`src/rtl/sd_pkg.sv`:
```
// Shared definitions for the SD card responder: FSM states, command indices,
// CRC polynomials and a serial CRC7 step used for both the receive check and the response.
package sd_pkg;

  typedef enum logic [3:0] {
    IDLE,
    RXCMD,
    CHECK,
    NCR_GAP,
    TXRESP,
    NAC_GAP,
    TXDATA,
    TXDCRC,
    TXEND
  } sd_state_t;

  localparam logic [5:0]  CMD_GO_IDLE     = 6'd0;
  localparam logic [5:0]  CMD_READ_SINGLE = 6'd17;
  localparam logic [6:0]  CRC7_POLY       = 7'h09;
  localparam logic [15:0] CRC16_POLY      = 16'h1021;
  localparam int          FRAME_BITS      = 48;

  function automatic logic [6:0] crc7_step(input logic [6:0] crc, input logic bit_in);
    logic fb;
    fb = bit_in ^ crc[6];
    return {crc[5:0], 1'b0} ^ (fb ? CRC7_POLY : 7'h00);
  endfunction

endpackage

```
`src/rtl/sd_card_responder_if.sv`:
```
// Card bus bundle: SD CMD/DAT0 lines, bit strobe, backing RAM port and command report.
interface sd_card_responder_if;
  logic        sd_clk;
  logic        i_sd_cmd;
  logic        o_sd_cmd;
  logic        o_sd_data;
  logic [8:0]  mem_addr;
  logic [7:0]  mem_rdata;
  logic        cmd_valid;
  logic [5:0]  cmd_idx;
  logic [31:0] cmd_arg;
  logic        crc_err;

  modport master (
    output sd_clk, i_sd_cmd, mem_rdata,
    input  o_sd_cmd, o_sd_data, mem_addr, cmd_valid, cmd_idx, cmd_arg, crc_err
  );

  modport slave (
    input  sd_clk, i_sd_cmd, mem_rdata,
    output o_sd_cmd, o_sd_data, mem_addr, cmd_valid, cmd_idx, cmd_arg, crc_err
  );
endinterface

```
`src/rtl/sd_crc16_serial.sv`:
```
// Bit-serial CRC-16-CCITT (x^16+x^12+x^5+1), init 0, one bit per enabled clk.
module sd_crc16_serial
  import sd_pkg::*;
(
  input  logic        clk,
  input  logic        rst,
  input  logic        clr,
  input  logic        en,
  input  logic        bit_in,
  output logic [15:0] crc
);

  logic fb;
  assign fb = bit_in ^ crc[15];

  always_ff @(posedge clk) begin
    if (rst || clr) begin
      crc <= 16'h0000;
    end else if (en) begin
      crc <= {crc[14:0], 1'b0} ^ (fb ? CRC16_POLY : 16'h0000);
    end
  end

endmodule

```
`src/rtl/sd_card_responder.sv`:
```
// Card side of the 1-bit SD bus: receives commands, sends R1 responses, streams CMD17 blocks.
// Optional receive CRC7 check is enabled by defining SD_RESP_CRC_CHECK_EN.
module sd_card_responder
  import sd_pkg::*;
#(
  parameter int          NCR         = 2,
  parameter int          NAC         = 8,
  parameter int          BLOCK_BYTES = 512,
  parameter logic [31:0] CARD_STATUS = 32'h0000_0900
) (
  input  logic               clk,
  input  logic               rst,
  sd_card_responder_if.slave bus
);

  localparam int DW = $clog2(BLOCK_BYTES) + 3;
  localparam logic [DW-1:0] LAST_DATA_BIT = DW'(BLOCK_BYTES * 8 - 1);

  sd_state_t     state;
  logic [5:0]    bit_cnt;
  logic [15:0]   gap_cnt;
  logic [DW-1:0] data_cnt;
  logic          data_started;
  logic          is_read;
  logic [37:0]   rx_payload;
  logic [39:0]   tx_shift;
  logic [6:0]    crc7;
  logic [7:0]    byte_shift;
  logic          data_bit;
  logic          crc_ok;
  logic          crc16_clr;
  logic          crc16_en;
  logic [15:0]   crc16;

`ifdef SD_RESP_CRC_CHECK_EN
  logic [6:0] rx_crc;
  logic       crc_err_q;
  assign crc_ok      = (crc7 == rx_crc);
  assign bus.crc_err = crc_err_q;
`else
  assign crc_ok      = 1'b1;
  assign bus.crc_err = 1'b0;
`endif

  // The first bit of every byte comes straight from RAM; the rest from the shift register.
  assign data_bit  = (data_cnt[2:0] == 3'd0) ? bus.mem_rdata[7] : byte_shift[7];
  assign crc16_clr = (state == NAC_GAP);
  assign crc16_en  = bus.sd_clk && (state == TXDATA) && data_started;

  sd_crc16_serial u_crc16 (
    .clk    (clk),
    .rst    (rst),
    .clr    (crc16_clr),
    .en     (crc16_en),
    .bit_in (data_bit),
    .crc    (crc16)
  );

  always_ff @(posedge clk) begin
    if (rst) begin
      state         <= IDLE;
      bus.o_sd_cmd  <= 1'b1;
      bus.o_sd_data <= 1'b1;
      bus.mem_addr  <= 9'd0;
      bus.cmd_valid <= 1'b0;
      bus.cmd_idx   <= 6'd0;
      bus.cmd_arg   <= 32'd0;
      bit_cnt       <= 6'd0;
      gap_cnt       <= 16'd0;
      data_cnt      <= '0;
      data_started  <= 1'b0;
      is_read       <= 1'b0;
      rx_payload    <= 38'd0;
      tx_shift      <= 40'd0;
      crc7          <= 7'd0;
      byte_shift    <= 8'd0;
`ifdef SD_RESP_CRC_CHECK_EN
      rx_crc        <= 7'd0;
      crc_err_q     <= 1'b0;
`endif
    end else begin
      bus.cmd_valid <= 1'b0;
`ifdef SD_RESP_CRC_CHECK_EN
      crc_err_q     <= 1'b0;
`endif
      case (state)
        IDLE: begin
          if (bus.sd_clk && !bus.i_sd_cmd) begin
            state   <= RXCMD;
            bit_cnt <= 6'(FRAME_BITS - 2);
            crc7    <= 7'd0;
          end
        end

        // bit_cnt holds the frame index of the bit sampled on this strobe.
        RXCMD: begin
          if (bus.sd_clk) begin
            if (bit_cnt >= 6'd8) crc7 <= crc7_step(crc7, bus.i_sd_cmd);
            if (bit_cnt >= 6'd8 && bit_cnt <= 6'd45)
              rx_payload <= {rx_payload[36:0], bus.i_sd_cmd};
`ifdef SD_RESP_CRC_CHECK_EN
            if (bit_cnt >= 6'd1 && bit_cnt <= 6'd7)
              rx_crc <= {rx_crc[5:0], bus.i_sd_cmd};
`endif
            if (bit_cnt == 6'd46 && !bus.i_sd_cmd) state <= IDLE;
            else if (bit_cnt == 6'd0)              state <= CHECK;
            else                                   bit_cnt <= bit_cnt - 6'd1;
          end
        end

        CHECK: begin
          if (!crc_ok) begin
`ifdef SD_RESP_CRC_CHECK_EN
            crc_err_q <= 1'b1;
`endif
            state <= IDLE;
          end else begin
            bus.cmd_valid <= 1'b1;
            bus.cmd_idx   <= rx_payload[37:32];
            bus.cmd_arg   <= rx_payload[31:0];
            is_read       <= (rx_payload[37:32] == CMD_READ_SINGLE);
            tx_shift      <= {2'b00, rx_payload[37:32], CARD_STATUS};
            crc7          <= 7'd0;
            gap_cnt       <= 16'(NCR);
            bit_cnt       <= 6'(FRAME_BITS - 1);
            state         <= (rx_payload[37:32] == CMD_GO_IDLE) ? IDLE : NCR_GAP;
          end
        end

        NCR_GAP: begin
          if (bus.sd_clk) begin
            bus.o_sd_cmd <= 1'b1;
            if (gap_cnt <= 16'd1) state <= TXRESP;
            else                  gap_cnt <= gap_cnt - 16'd1;
          end
        end

        // Header/status bits feed CRC7 as they go out, then the CRC register itself is shifted out.
        TXRESP: begin
          if (bus.sd_clk) begin
            if (bit_cnt >= 6'd8) begin
              bus.o_sd_cmd <= tx_shift[39];
              tx_shift     <= {tx_shift[38:0], 1'b0};
              crc7         <= crc7_step(crc7, tx_shift[39]);
            end else if (bit_cnt >= 6'd1) begin
              bus.o_sd_cmd <= crc7[6];
              crc7         <= {crc7[5:0], 1'b0};
            end else begin
              bus.o_sd_cmd <= 1'b1;
            end
            if (bit_cnt == 6'd0) begin
              if (is_read) begin
                state        <= NAC_GAP;
                gap_cnt      <= 16'(NAC);
                bus.mem_addr <= 9'd0;
              end else begin
                state <= IDLE;
              end
            end else begin
              bit_cnt <= bit_cnt - 6'd1;
            end
          end
        end

        NAC_GAP: begin
          if (bus.sd_clk) begin
            bus.o_sd_data <= 1'b1;
            if (gap_cnt <= 16'd1) begin
              state        <= TXDATA;
              data_started <= 1'b0;
            end else begin
              gap_cnt <= gap_cnt - 16'd1;
            end
          end
        end

        // mem_addr steps while bit 1 goes out so the next byte has settled by its bit 7,
        // even when sd_clk is high on every clk.
        TXDATA: begin
          if (bus.sd_clk) begin
            if (!data_started) begin
              bus.o_sd_data <= 1'b0;
              data_started  <= 1'b1;
              data_cnt      <= '0;
            end else begin
              bus.o_sd_data <= data_bit;
              byte_shift    <= (data_cnt[2:0] == 3'd0) ? {bus.mem_rdata[6:0], 1'b0}
                                                       : {byte_shift[6:0], 1'b0};
              if (data_cnt[2:0] == 3'd6) bus.mem_addr <= bus.mem_addr + 9'd1;
              if (data_cnt == LAST_DATA_BIT) begin
                state   <= TXDCRC;
                bit_cnt <= 6'd15;
              end else begin
                data_cnt <= data_cnt + 1'b1;
              end
            end
          end
        end

        TXDCRC: begin
          if (bus.sd_clk) begin
            bus.o_sd_data <= crc16[bit_cnt[3:0]];
            if (bit_cnt == 6'd0) state <= TXEND;
            else                 bit_cnt <= bit_cnt - 6'd1;
          end
        end

        TXEND: begin
          if (bus.sd_clk) begin
            bus.o_sd_data <= 1'b1;
            state         <= IDLE;
          end
        end

        default: state <= IDLE;
      endcase
    end
  end

endmodule

```
`src/flat_wrapper.sv`:
```
// flat-port wrapper written by rule: the top's interface ports become plain ports
module sd_card_responder_flat import sd_pkg::*;
#(
  parameter int          NCR         = 2,
  parameter int          NAC         = 8,
  parameter int          BLOCK_BYTES = 512,
  parameter logic [31:0] CARD_STATUS = 32'h0000_0900
)
  (clk, rst, bus_sd_clk, bus_i_sd_cmd, bus_mem_rdata, bus_o_sd_cmd, bus_o_sd_data, bus_mem_addr, bus_cmd_valid, bus_cmd_idx, bus_cmd_arg, bus_crc_err);
  sd_card_responder_if bus_i ();
  input  logic clk;
  input  logic rst;
  input wire logic [$bits(bus_i.sd_clk)-1:0] bus_sd_clk;
  input wire logic [$bits(bus_i.i_sd_cmd)-1:0] bus_i_sd_cmd;
  input wire logic [$bits(bus_i.mem_rdata)-1:0] bus_mem_rdata;
  output wire logic [$bits(bus_i.o_sd_cmd)-1:0] bus_o_sd_cmd;
  output wire logic [$bits(bus_i.o_sd_data)-1:0] bus_o_sd_data;
  output wire logic [$bits(bus_i.mem_addr)-1:0] bus_mem_addr;
  output wire logic [$bits(bus_i.cmd_valid)-1:0] bus_cmd_valid;
  output wire logic [$bits(bus_i.cmd_idx)-1:0] bus_cmd_idx;
  output wire logic [$bits(bus_i.cmd_arg)-1:0] bus_cmd_arg;
  output wire logic [$bits(bus_i.crc_err)-1:0] bus_crc_err;
  assign bus_i.sd_clk = bus_sd_clk;
  assign bus_i.i_sd_cmd = bus_i_sd_cmd;
  assign bus_i.mem_rdata = bus_mem_rdata;
  assign bus_o_sd_cmd = bus_i.o_sd_cmd;
  assign bus_o_sd_data = bus_i.o_sd_data;
  assign bus_mem_addr = bus_i.mem_addr;
  assign bus_cmd_valid = bus_i.cmd_valid;
  assign bus_cmd_idx = bus_i.cmd_idx;
  assign bus_cmd_arg = bus_i.cmd_arg;
  assign bus_crc_err = bus_i.crc_err;
  sd_card_responder #(.NCR(NCR), .NAC(NAC), .BLOCK_BYTES(BLOCK_BYTES), .CARD_STATUS(CARD_STATUS)) u_core (.clk(clk), .rst(rst), .bus(bus_i));
endmodule
```
`config.mk`:
```
export PLATFORM = ihp-sg13g2
export DESIGN_NAME = sd_card_responder_flat
export DESIGN_NICKNAME = d
export VERILOG_FILES = /design/src/rtl/sd_pkg.sv /design/src/rtl/sd_card_responder_if.sv /design/src/rtl/sd_crc16_serial.sv /design/src/rtl/sd_card_responder.sv /design/src/flat_wrapper.sv
export SDC_FILE = /design/constraint.sdc
export NUM_CORES = 1
export LEC_CHECK = 0
export ABC_AREA = 0
export BUFFER_PORTS_ARGS = -buffer_cell sg13g2_buf_2
export CORE_UTILIZATION = 60
export CTS_CLUSTER_SIZE = 4
export DETAILED_ROUTE_END_ITERATION = 8
export GPL_ROUTABILITY_DRIVEN = 0
export PLACE_DENSITY = 0.82
export SYNTH_ARGS = -nofsm -noshare
export SYNTH_HDL_FRONTEND = slang
export SYNTH_SLANG_ARGS = --single-unit
```
`constraint.sdc`:
```
create_clock -name clk -period 2.35 [get_ports clk]
set_input_delay 0.3525 -clock clk [delete_from_list [all_inputs] [get_ports clk]]
set_output_delay 0.3525 -clock clk [all_outputs]
set_load 0.005 [all_outputs]
```
==> impl_metrics.yaml, run 1 <==
critical_path:
  crit_path_max_fanout: 8
  cp_data_arrival_time_ps: 2020
  end_kind: "flop"
  rr_worst_depth: 8
  worst_r2r_endpoint: "u_core.rx_payload[8]$_SDFFE_PP0P_"
  r2r-start: "u_core.state[0]$_SDFFE_PP0P_"
  crit_path_frequent_cell: "buf_1"
  start_kind: "flop"
  required_ps: 2590
  ff2ff_setup_slack_ps: 570
  crit_slowest_cell: "nand3_1"
  crit_type: "reg2reg"
  worstPathCellList: "buf_1 > nor2b_2 > and2_1 > nand3_1 > buf_1 > buf_1 > nand2_1 > a21oi_1"
  slowest_delay_ps: 300
floorplan:
  design.die.area_mm2: 0.04242
  num_io_pins: 63
  fp.dieH_um: 206.0
  fp.dieW_um: 206.0
  start_util_pct: 61.88
  coreArea_mm2: 0.02834
  tapCellCount: 0
  rows: 44
final_layout:
  final_cell_mix: "nand2_1 (228), dfrbpq_1 (190), tiehi (190), a21oi_1 (157), nor2_1 (96)"
  utilization_pct: 73.32
  drive_above_1_share_pct: 9.296
  num_antenna_cells: 0
  layout_commonest_cell: "nand2_1"
  nNetsFinal: 1389
  areaGrowthSynthToFinish_pct: 18.50
routing:
  drt_wl_total_um: 28660
  drc_errors: 0
  via_per_inst: 5.698
  dr.pass1.iters: 5
  drt.antenna.violating_nets: 0
  first_iter_violations: 521
  wl_per_cell_um: 20.81
  dr_total_vias: 7846
placed_design:
  hpwl_um: 21350
  numPortBuffers: 61
timing:
  relSlewSlack_pct: 86.25
  setup_viol: 0
  worst-slew-pin-transition_ps: 344.7
  drv_fanout: 1
  drv_slew: 0
  clock.fmax_ghz: 0.5619
  rsz0062_at_grt: "no"
  final.setup_skew_ps: 8.007
  tns_ps: 0
  finalCriticalPeriod_ps: 1780
  finalCritPeriodShare_pct: 75.73
  finalHoldViolCount: 0
synthesis:
  ys.flop_type: "dfrbpq_1"
  avgSynthCellArea_um2: 16.21
  yosysSeqAreaShare_pct: 53.08
  syn_inst: 1082
  ys_warn_count: 1
  synth_cell_types: 42
  ys_ff_latch: 190
  synth.cell_area_mm2: 0.01754
clock_tree:
  postCtsSetupRepairBufs: 0
  cts-root-buf: "buf_8"
  postCtsHoldBufs: 0
  cts_tree: "built"
  cts.sinks: 190
  cts_buffers: 49
  clk_pin_slew_ps: 30
  cts_buffer_depth: 3
  htreeDepth: 5
  cts-resized-gates: 0
  clkLatencyLatePin_ps: 370
pwr:
  p_leak_nw: 588.0
  ir_drop_v: 0.005308
  power_density_mw_per_mm2: 375.6
  swShare_pct: 15.90
  pwr-share-seq_pct: 56.9
  p_switching_mw: 1.241
  pwr-share-clk_pct: 38.2
  combPwrFrac_pct: 4.9
  intPower_mw: 6.565
worst_hold_path:
  min-delay-start: "bus_mem_rdata[0]"
  holdCritPathClass: "in2reg"
  min_to: "u_core.byte_shift[1]$_SDFFE_PP0P_"
  hold_path_depth: 3
grt:
  grt_overflow: 0
  grt_max_degree: 17
  antenna_found_initial: 0
  grt_pass1_vias: 7887
  grt_use_total_pct: 9.229
  grt_pass1_wl_um: 47730
outcome:
  violations: "fanout limit"
  status: "complete, but fails checks"
flow_run:
  drv_cap: 0
==> flip-flops by register name (all words and copies together), names as in the netlist <==
name,flops
u_core.bus.cmd_valid,1
u_core.bus.o_sd_cmd,1
u_core.gap_cnt,16
u_core.rx_payload,38
u_core.crc7,7
u_core.bus.cmd_arg,32
u_core.bit_cnt,6
u_core.bus.o_sd_data,1
u_core.u_crc16.crc,16
u_core.bus.mem_addr,9
u_core.state,4
u_core.data_started,1
u_core.data_cnt,12
u_core.bus.cmd_idx,6
u_core.is_read,1
u_core.tx_shift,32
u_core.byte_shift,7
==> area by class of cell <==
cell class / instances / area [µm²]
clock buffers: 49 / 1504
clock inverters: 2 / 10.89
fillers: 1278 / 7561
inverters: 17 / 92.53
multi-input cells: 779 / 7283
flip-flops and latches: 190 / 9308
tie cells: 191 / 1386
repair buffers: 149 / 1196
==> worst max path at each step <==
stage | startpoint | endpoint | slack, ps
after floorplan | u_core.gap_cnt[3]$_SDFFE_PP0P_ | u_core.state[3]$_SDFFE_PP0P_ | 950
after global placement | u_core.state[2]$_SDFFE_PP0P_ | u_core.gap_cnt[14]$_SDFFE_PP0P_ | 660
after detailed placement | u_core.state[0]$_SDFFE_PP0P_ | u_core.rx_payload[27]$_SDFFE_PP0P_ | 600
after CTS | u_core.state[0]$_SDFFE_PP0P_ | u_core.rx_payload[8]$_SDFFE_PP0P_ | 580
after global routing | u_core.state[2]$_SDFFE_PP0P_ | u_core.gap_cnt[7]$_SDFFE_PP0P_ | 400
final | u_core.state[0]$_SDFFE_PP0P_ | u_core.rx_payload[8]$_SDFFE_PP0P_ | 570
==> worst max-delay path, delay by kind of cell (launching register included) <==
family,cells,cell delay [ps]
buffers and inverters,3,540
flip-flops,1,270
AND/OR/NAND/NOR,4,760
AO/OA/AOI/OAI,1,80
==> per-layer routing <==
metal / vias to the layer above / track usage (%) / wire, µm
Metal1: 4210 / - / -
Metal2: 3466 / 23.79 / 15590
Metal3: 168 / 14.10 / 12240
Metal4: 2 / 0.05245 / 814
Metal5: - / 0 / 15
==> kinds of logic (layout without fill, tap and decap cells) <==
logic type	Yosys count	in the layout	synth area share, %
AO/OA/AOI/OAI	241	241	13.34
flip-flops	190	190	53.08
other	2	191	0.08278
buffers and inverters	111	217	5.308
XOR/XNOR	13	13	1.076
AND/OR/NAND/NOR	503	503	24.26
multiplexers	22	22	2.845
==> per-stage QoR <==
step	hold slack (ps)	setup slack (ps)	power, mW	instance area [µm²]	std cells
after global placement	269.1	659.9	4.841	19270	1326
after CTS	148.2	582.0	7.832	20780	1377
after global routing	149.0	404.2	8.016	20780	1377
final	168.1	570.2	7.806	20780	1377
after detailed placement	290.4	598.1	4.847	19270	1326
after floorplan	255.6	953.0	4.783	18910	1271
==> Yosys cell counts, types with 5 or more instances <==
master,count,share of area (%)
a22oi_1,13,0.80
a21o_1,18,1.3
buf_1,72,3.0
mux2_1,17,1.8
nand2_1,228,9.4
and3_1,28,2.0
or2_1,16,0.83
nor4_1,7,0.43
and4_1,5,0.41
o21ai_1,41,2.1
xor2_1,11,0.91
and2_1,14,0.72
buf_2,13,0.67
a21oi_1,157,8.1
nor3_1,30,1.6
nand2b_1,18,0.93
nand4_1,6,0.37
nand3_1,20,1.0
dfrbpq_1,190,53
mux4_1,5,1.1
a221oi_1,10,0.83
nor2b_1,6,0.31
inv_1,17,0.53
or3_1,6,0.43
nor2_1,96,4.0
nand3b_1,7,0.51
==> power by group through the flow <==
stage	Clock [mW]	Combinational, mW	Sequential, mW
final	2.98	0.384	4.44
after global routing	3.15	0.430	4.44
after CTS	3.02	0.374	4.44
after detailed placement	0	0.372	4.48
after global placement	0	0.368	4.47
after floorplan	0	0.320	4.46
No activity file was read; power rests on OpenSTA's default activity.
==> inputs of run 2 (changes only) <==
Clock period 2.35 ns to 1.8 ns, I/O delays scaled along.
==> run 2 against run 1 <==
  * The flow still finishes with violations (fanout limit)
  * Die area unchanged
  * Final area rose by 0.78%
  * Via count up 2.6%
  * Combinational power rose by 33%
  * Clock power is 32% higher
  * Register-to-register slack worse by 400 ps
  * Worst setup slack lost 400 ps
  * Non-clock buffer count increased by 12
  * Core utilization up 0.57 points
  * Count of clock-buffer cells in the layout is the same
  * Global-route usage is 0.36 points higher
  * Critical endpoint is now u_core.state[3]$_SDFFE_PP0P_
  * Highest routed layer unchanged
==> impl_metrics.yaml, run 2 (synthesized netlist as in run 1, its figures left out) <==
floorplan:
  coreArea_mm2: 0.02834
  start_util_pct: 61.88
  design.die.area_mm2: 0.04242
  fp.dieH_um: 206.0
  rows: 44
  tapCellCount: 0
  fp.dieW_um: 206.0
  num_io_pins: 63
final_layout:
  drive_above_1_share_pct: 9.791
  areaGrowthSynthToFinish_pct: 19.42
  regMostFlops: "u_core.rx_payload"
  final_cell_mix: "nand2_1 (228), dfrbpq_1 (190), tiehi (190), a21oi_1 (157), nor2_1 (96)"
  layout_commonest_cell: "nand2_1"
  num_antenna_cells: 0
  largest_reg_flops: 38
  reg.largest.list: "u_core.rx_payload x38, u_core.bus.cmd_arg x32, u_core.tx_shift x32"
  multi_input_area_mm2: 0.007283
  nNetsFinal: 1401
  n_fill_cell: 1263
  ff_latch_area_mm2: 0.009308
routing:
  drt.antenna.violating_nets: 0
  wl_per_cell_um: 21.35
  first_iter_violations: 490
  via_per_inst: 5.794
  drc_errors: 0
  dr_total_vias: 8048
  wl_metal2_um: 15940
  wl_metal4_um: 1420
  drt_wl_total_um: 29660
  route.metal3.wl_um: 12220
  dr.pass1.iters: 5
clock_tree:
  htreeDepth: 5
  clk_pin_slew_ps: 30
  cts-root-buf: "buf_8"
  cts_buffers: 49
  cts-resized-gates: 0
  postCtsSetupRepairBufs: 0
  cts.sinks: 190
  cts_tree: "built"
  cts_buffer_depth: 3
  postCtsHoldBufs: 0
  clkLatencyLatePin_ps: 370
critical_path:
  ff2ff_setup_slack_ps: 170
  crit_slowest_cell: "nor4_1"
  crit_buf_inv: 0
  crit_path_frequent_cell: "nand3_1"
  cp_data_arrival_time_ps: 1870
  required_ps: 2040
  end_kind: "flop"
  crit_type: "reg2reg"
  worstPathCellList: "nand3_1 > nor4_1 > a221oi_1 > nor4_2 > nand3_1 > a21oi_1"
  crit_path_max_fanout: 8
  start_kind: "flop"
  slowest_delay_ps: 350
  path_delay_family: "simple AND/OR/NAND/NOR gates"
timing:
  drv_fanout: 1
  final.setup_skew_ps: 5.865
  setup_viol: 0
  finalCritPeriodShare_pct: 90.39
  finalHoldViolCount: 0
  drv_slew: 0
  fin_ws_ps: 173.0
  finalCriticalPeriod_ps: 1627
  clock.fmax_ghz: 0.6146
  worst-slew-pin-transition_ps: 378.5
  rsz0062_at_grt: "no"
  tns_ps: 0
  relSlewSlack_pct: 84.91
pwr:
  ir_drop_v: 0.01001
  pwr-share-seq_pct: 56.6
  p_leak_nw: 577.6
  combPwrFrac_pct: 5.0
  swShare_pct: 16.19
  p_switching_mw: 1.657
  pwr-share-clk_pct: 38.4
  intPower_mw: 8.579
  power_density_mw_per_mm2: 488.8
placed_design:
  numPortBuffers: 61
  dp_slack_ps: 219.6
  hpwl_um: 21720
outcome:
  status: "complete, but fails checks"
  violations: "fanout limit"
flow_run:
  drv_cap: 0
grt:
  grt_use_total_pct: 9.587
  antenna_found_initial: 0
  grt_pass1_vias: 8081
  grt_overflow: 0
  grt_pass1_wl_um: 49230
  grt_max_degree: 17
worst_hold_path:
  holdCritPathClass: "in2reg"
run 2: cell types whose count changed in the layout (fill, tap and decap cells not counted), sizes merged:
cell	change
buf	+12
run 2: power groups by stage:
stage	clock, mW	combinational, mW	sequential [mW]
global placement	0	0.485	5.84
finish	3.93	0.512	5.79
CTS	3.97	0.497	5.79
floorplan	0	0.418	5.83
global route	4.14	0.573	5.80
detailed placement	0	0.493	5.84
run 2: tightest hold or removal path: cells and delay by family:
| family | cells | cell delay, ps |
|---|---|---|
| buf+inv | 1 | 60 |
| compound gates | 1 | 60 |
| simple gates | 1 | 40 |
run 2: final cells by class:
cell class,instances,share of cell area [%]
clock buffer,49,7.182
clock inverter,2,0.05198
multi-input combinational,779,34.78
sequential,190,44.45
tie,191,6.619
inverter,17,0.4419
timing repair buffer,161,6.481
run 2: per-stage QoR:
stage                     area (µm²)  power, mW  utilization (%)  cells  hold WS [ps]
after detailed placement       19410      6.337            68.50   1337         277.8
after floorplan                18910      6.244                -   1271         255.6
after global routing           20940      10.51            73.89   1389         73.93
final                          20940      10.24            73.89   1389         89.02
after global placement         19410      6.328            68.50   1337         265.4
after CTS                      20930      10.26            73.84   1388         72.62
run 2: layer usage:
layer / vias up / GRT usage [%] / share of wire (%)
Metal1: 4245 / - / -
Metal2: 3543 / 25.31 / 54
Metal3: 248 / 14.06 / 41
Metal4: 12 / 0.2098 / 4.8
Metal5: - / 0 / 0.23
run 2: final timing paths:
kind	end	start	cells after the start
worst min-delay path	u_core.byte_shift[1]$_SDFFE_PP0P_	bus_mem_rdata[0]	3
worst max register to register	u_core.state[3]$_SDFFE_PP0P_	u_core.bit_cnt[1]$_SDFFE_PP0P_	6
worst max-delay path	u_core.state[3]$_SDFFE_PP0P_	u_core.bit_cnt[1]$_SDFFE_PP0P_	6
worst min register to register	u_core.gap_cnt[15]$_SDFFE_PP0P_	u_core.gap_cnt[15]$_SDFFE_PP0P_	2
==> inputs of run 3 (changes only) <==
Settings changed: REMOVE_ABC_BUFFERS set to 1.
Clock period 1.8 ns to 2 ns, I/O delays scaled along.
==> run 3 against run 2 <==
  * Clock skew grew 3.0 ps
  * Global-route usage decreased by 0.11 points
  * Die area is the same
  * Via count down 1.1%
  * Routed wire length shrank 0.94%
  * The flow still finishes with violations (fanout limit)
  * Critical path type unchanged
  * Worst setup slack gained 160 ps
  * Worst hold slack better by 30 ps
==> impl_metrics.yaml, run 3 (synthesized netlist as in run 1, its figures left out) <==
outcome:
  status: "complete, but fails checks"
  violations: "fanout limit"
worst_hold_path:
  holdCritPathClass: "in2reg"
  min-delay-start: "bus_mem_rdata[0]"
  min_to: "u_core.byte_shift[1]$_SDFFE_PP0P_"
  hold_path_depth: 3
pwr:
  p_leak_nw: 587.0
  ir_drop_v: 0.02479
  p_total_mw: 9.179
  power_density_mw_per_mm2: 440.6
flow_run:
  drv_cap: 0
clock_tree:
  clk_pin_slew_ps: 30
  cts_tree: "built"
  htreeDepth: 5
  cts_buffers: 49
  postCtsSetupRepairBufs: 0
  clkLatencyLatePin_ps: 370
  cts_buffer_depth: 3
  cts-resized-gates: 0
  cts.sinks: 190
  cts-root-buf: "buf_8"
  postCtsHoldBufs: 0
floorplan:
  start_util_pct: 61.88
  tapCellCount: 0
  design.die.area_mm2: 0.04242
  rows: 44
  coreArea_mm2: 0.02834
  fp.dieH_um: 206.0
  fp.dieW_um: 206.0
  num_io_pins: 63
timing:
  drv_slew: 0
  setup_viol: 0
  finalCriticalPeriod_ps: 1669
  finalHoldViolCount: 0
  final.setup_skew_ps: 8.853
  drv_fanout: 1
  worst-slew-pin-transition_ps: 448.8
  finalCritPeriodShare_pct: 83.44
  relSlewSlack_pct: 82.10
  rsz0062_at_grt: "no"
  clock.fmax_ghz: 0.5992
  fin_ws_ps: 331.2
final_layout:
  largest_reg_flops: 38
  fin_cells: 1384
  areaGrowthSynthToFinish_pct: 18.81
  regMostFlops: "u_core.rx_payload"
  ff_latch_area_mm2: 0.009308
  layout_commonest_cell: "nand2_1"
  multi_input_area_mm2: 0.007283
  drive_above_1_share_pct: 9.393
  nNetsFinal: 1396
  final_area_mm2: 0.02083
  num_antenna_cells: 0
  reg.largest.list: "u_core.rx_payload x38, u_core.bus.cmd_arg x32, u_core.tx_shift x32"
  final_cell_mix: "nand2_1 (228), dfrbpq_1 (190), tiehi (190), a21oi_1 (157), nor2_1 (96)"
  n_fill_cell: 1268
placed_design:
  hpwl_um: 21960
  dpl_cell_area_mm2: 0.01932
  numPortBuffers: 61
  place_inst: 1333
  dp_slack_ps: 357.0
critical_path:
  crit_path_frequent_cell: "buf_1"
  start_kind: "flop"
  crit_buf_inv: 2
  rr_worst_depth: 8
  required_ps: 2240
  worstPathCellList: "buf_1 > or2_1 > or4_1 > a22oi_1 > buf_1 > nand3_1 > xor2_1 > nor2_1"
  end_kind: "flop"
  path_delay_family: "simple AND/OR/NAND/NOR gates"
  crit_type: "reg2reg"
  crit_path_max_fanout: 8
  ff2ff_setup_slack_ps: 330
  worst_r2r_endpoint: "u_core.bus.mem_addr[5]$_SDFFE_PP0P_"
  crit_slowest_cell: "a22oi_1"
  cp_data_arrival_time_ps: 1910
  slowest_delay_ps: 320
  r2r-start: "u_core.state[3]$_SDFFE_PP0P_"
grt:
  grt_pass1_vias: 8118
  grt_use_total_pct: 9.474
  antenna_found_initial: 0
  grt_overflow: 0
  grt_pass1_wl_um: 49030
  grt_max_degree: 17
routing:
  wl_per_cell_um: 21.23
  drt.antenna.violating_nets: 0
  dr_total_vias: 7963
  dr.pass1.iters: 5
  drt_wl_total_um: 29380
  via_per_inst: 5.754
  first_iter_violations: 443
  drc_errors: 0
==> run 3: final cells by class <==
class	count	area share, %
clock buffers	49	7.219
clock inverters	2	0.05225
inverters	17	0.4441
multi-input cells	779	34.96
flip-flops and latches	190	44.67
tie cells	191	6.653
repair buffers	156	6.000
==> run 3: worst register-to-register path: stages, from the launching register on <==
cell and delay, ps:
dfrbpq_1 220, buf_1 160, or2_1 190, or4_1 220, a22oi_1 320, buf_1 160, nand3_1 100, xor2_1 120
nor2_1 60
==> run 3: layer usage <==
metal	global-route usage, %	wire length (µm)
Metal4	0.01049	1073
Metal5	0	52
Metal3	14.32	12270
Metal2	24.66	15980
==> run 3: report_power, final <==
part           switching, mW  internal [mW]
logic                  0.307          0.152
registers             0.0240           5.19
clock network           1.13           2.37
==> run 3: worst max path at each step <==
stage / from / endpoint / slack [ps] / cells after the start
CTS: u_core.state[2]$_SDFFE_PP0P_ / u_core.bus.mem_addr[5]$_SDFFE_PP0P_ / 340 / 8
finish: u_core.state[3]$_SDFFE_PP0P_ / u_core.bus.mem_addr[5]$_SDFFE_PP0P_ / 330 / 8
global route: u_core.state[1]$_SDFFE_PP0P_ / u_core.gap_cnt[3]$_SDFFE_PP0P_ / 160 / 7
global placement: bus_sd_clk / u_core.bit_cnt[3]$_SDFFE_PP0P_ / 390 / 8
detailed placement: u_core.state[2]$_SDFFE_PP0P_ / u_core.bus.mem_addr[5]$_SDFFE_PP0P_ / 360 / 8
floorplan: u_core.state[0]$_SDFFE_PP0P_ / u_core.tx_shift[32]$_SDFFE_PP0P_ / -800 / 6
==> run 3: per-stage QoR <==
stage          utilization (%)  hold slack, ps  TNS (ps)
3_5_place_dp             68.17           273.5         0
3_3_place_gp             68.17           270.2         0
4_1_cts                  73.51           110.6         0
5_1_grt                  73.51           114.9         0
6_report                 73.51           119.2         0
2_1_floorplan                -           253.9    -22490
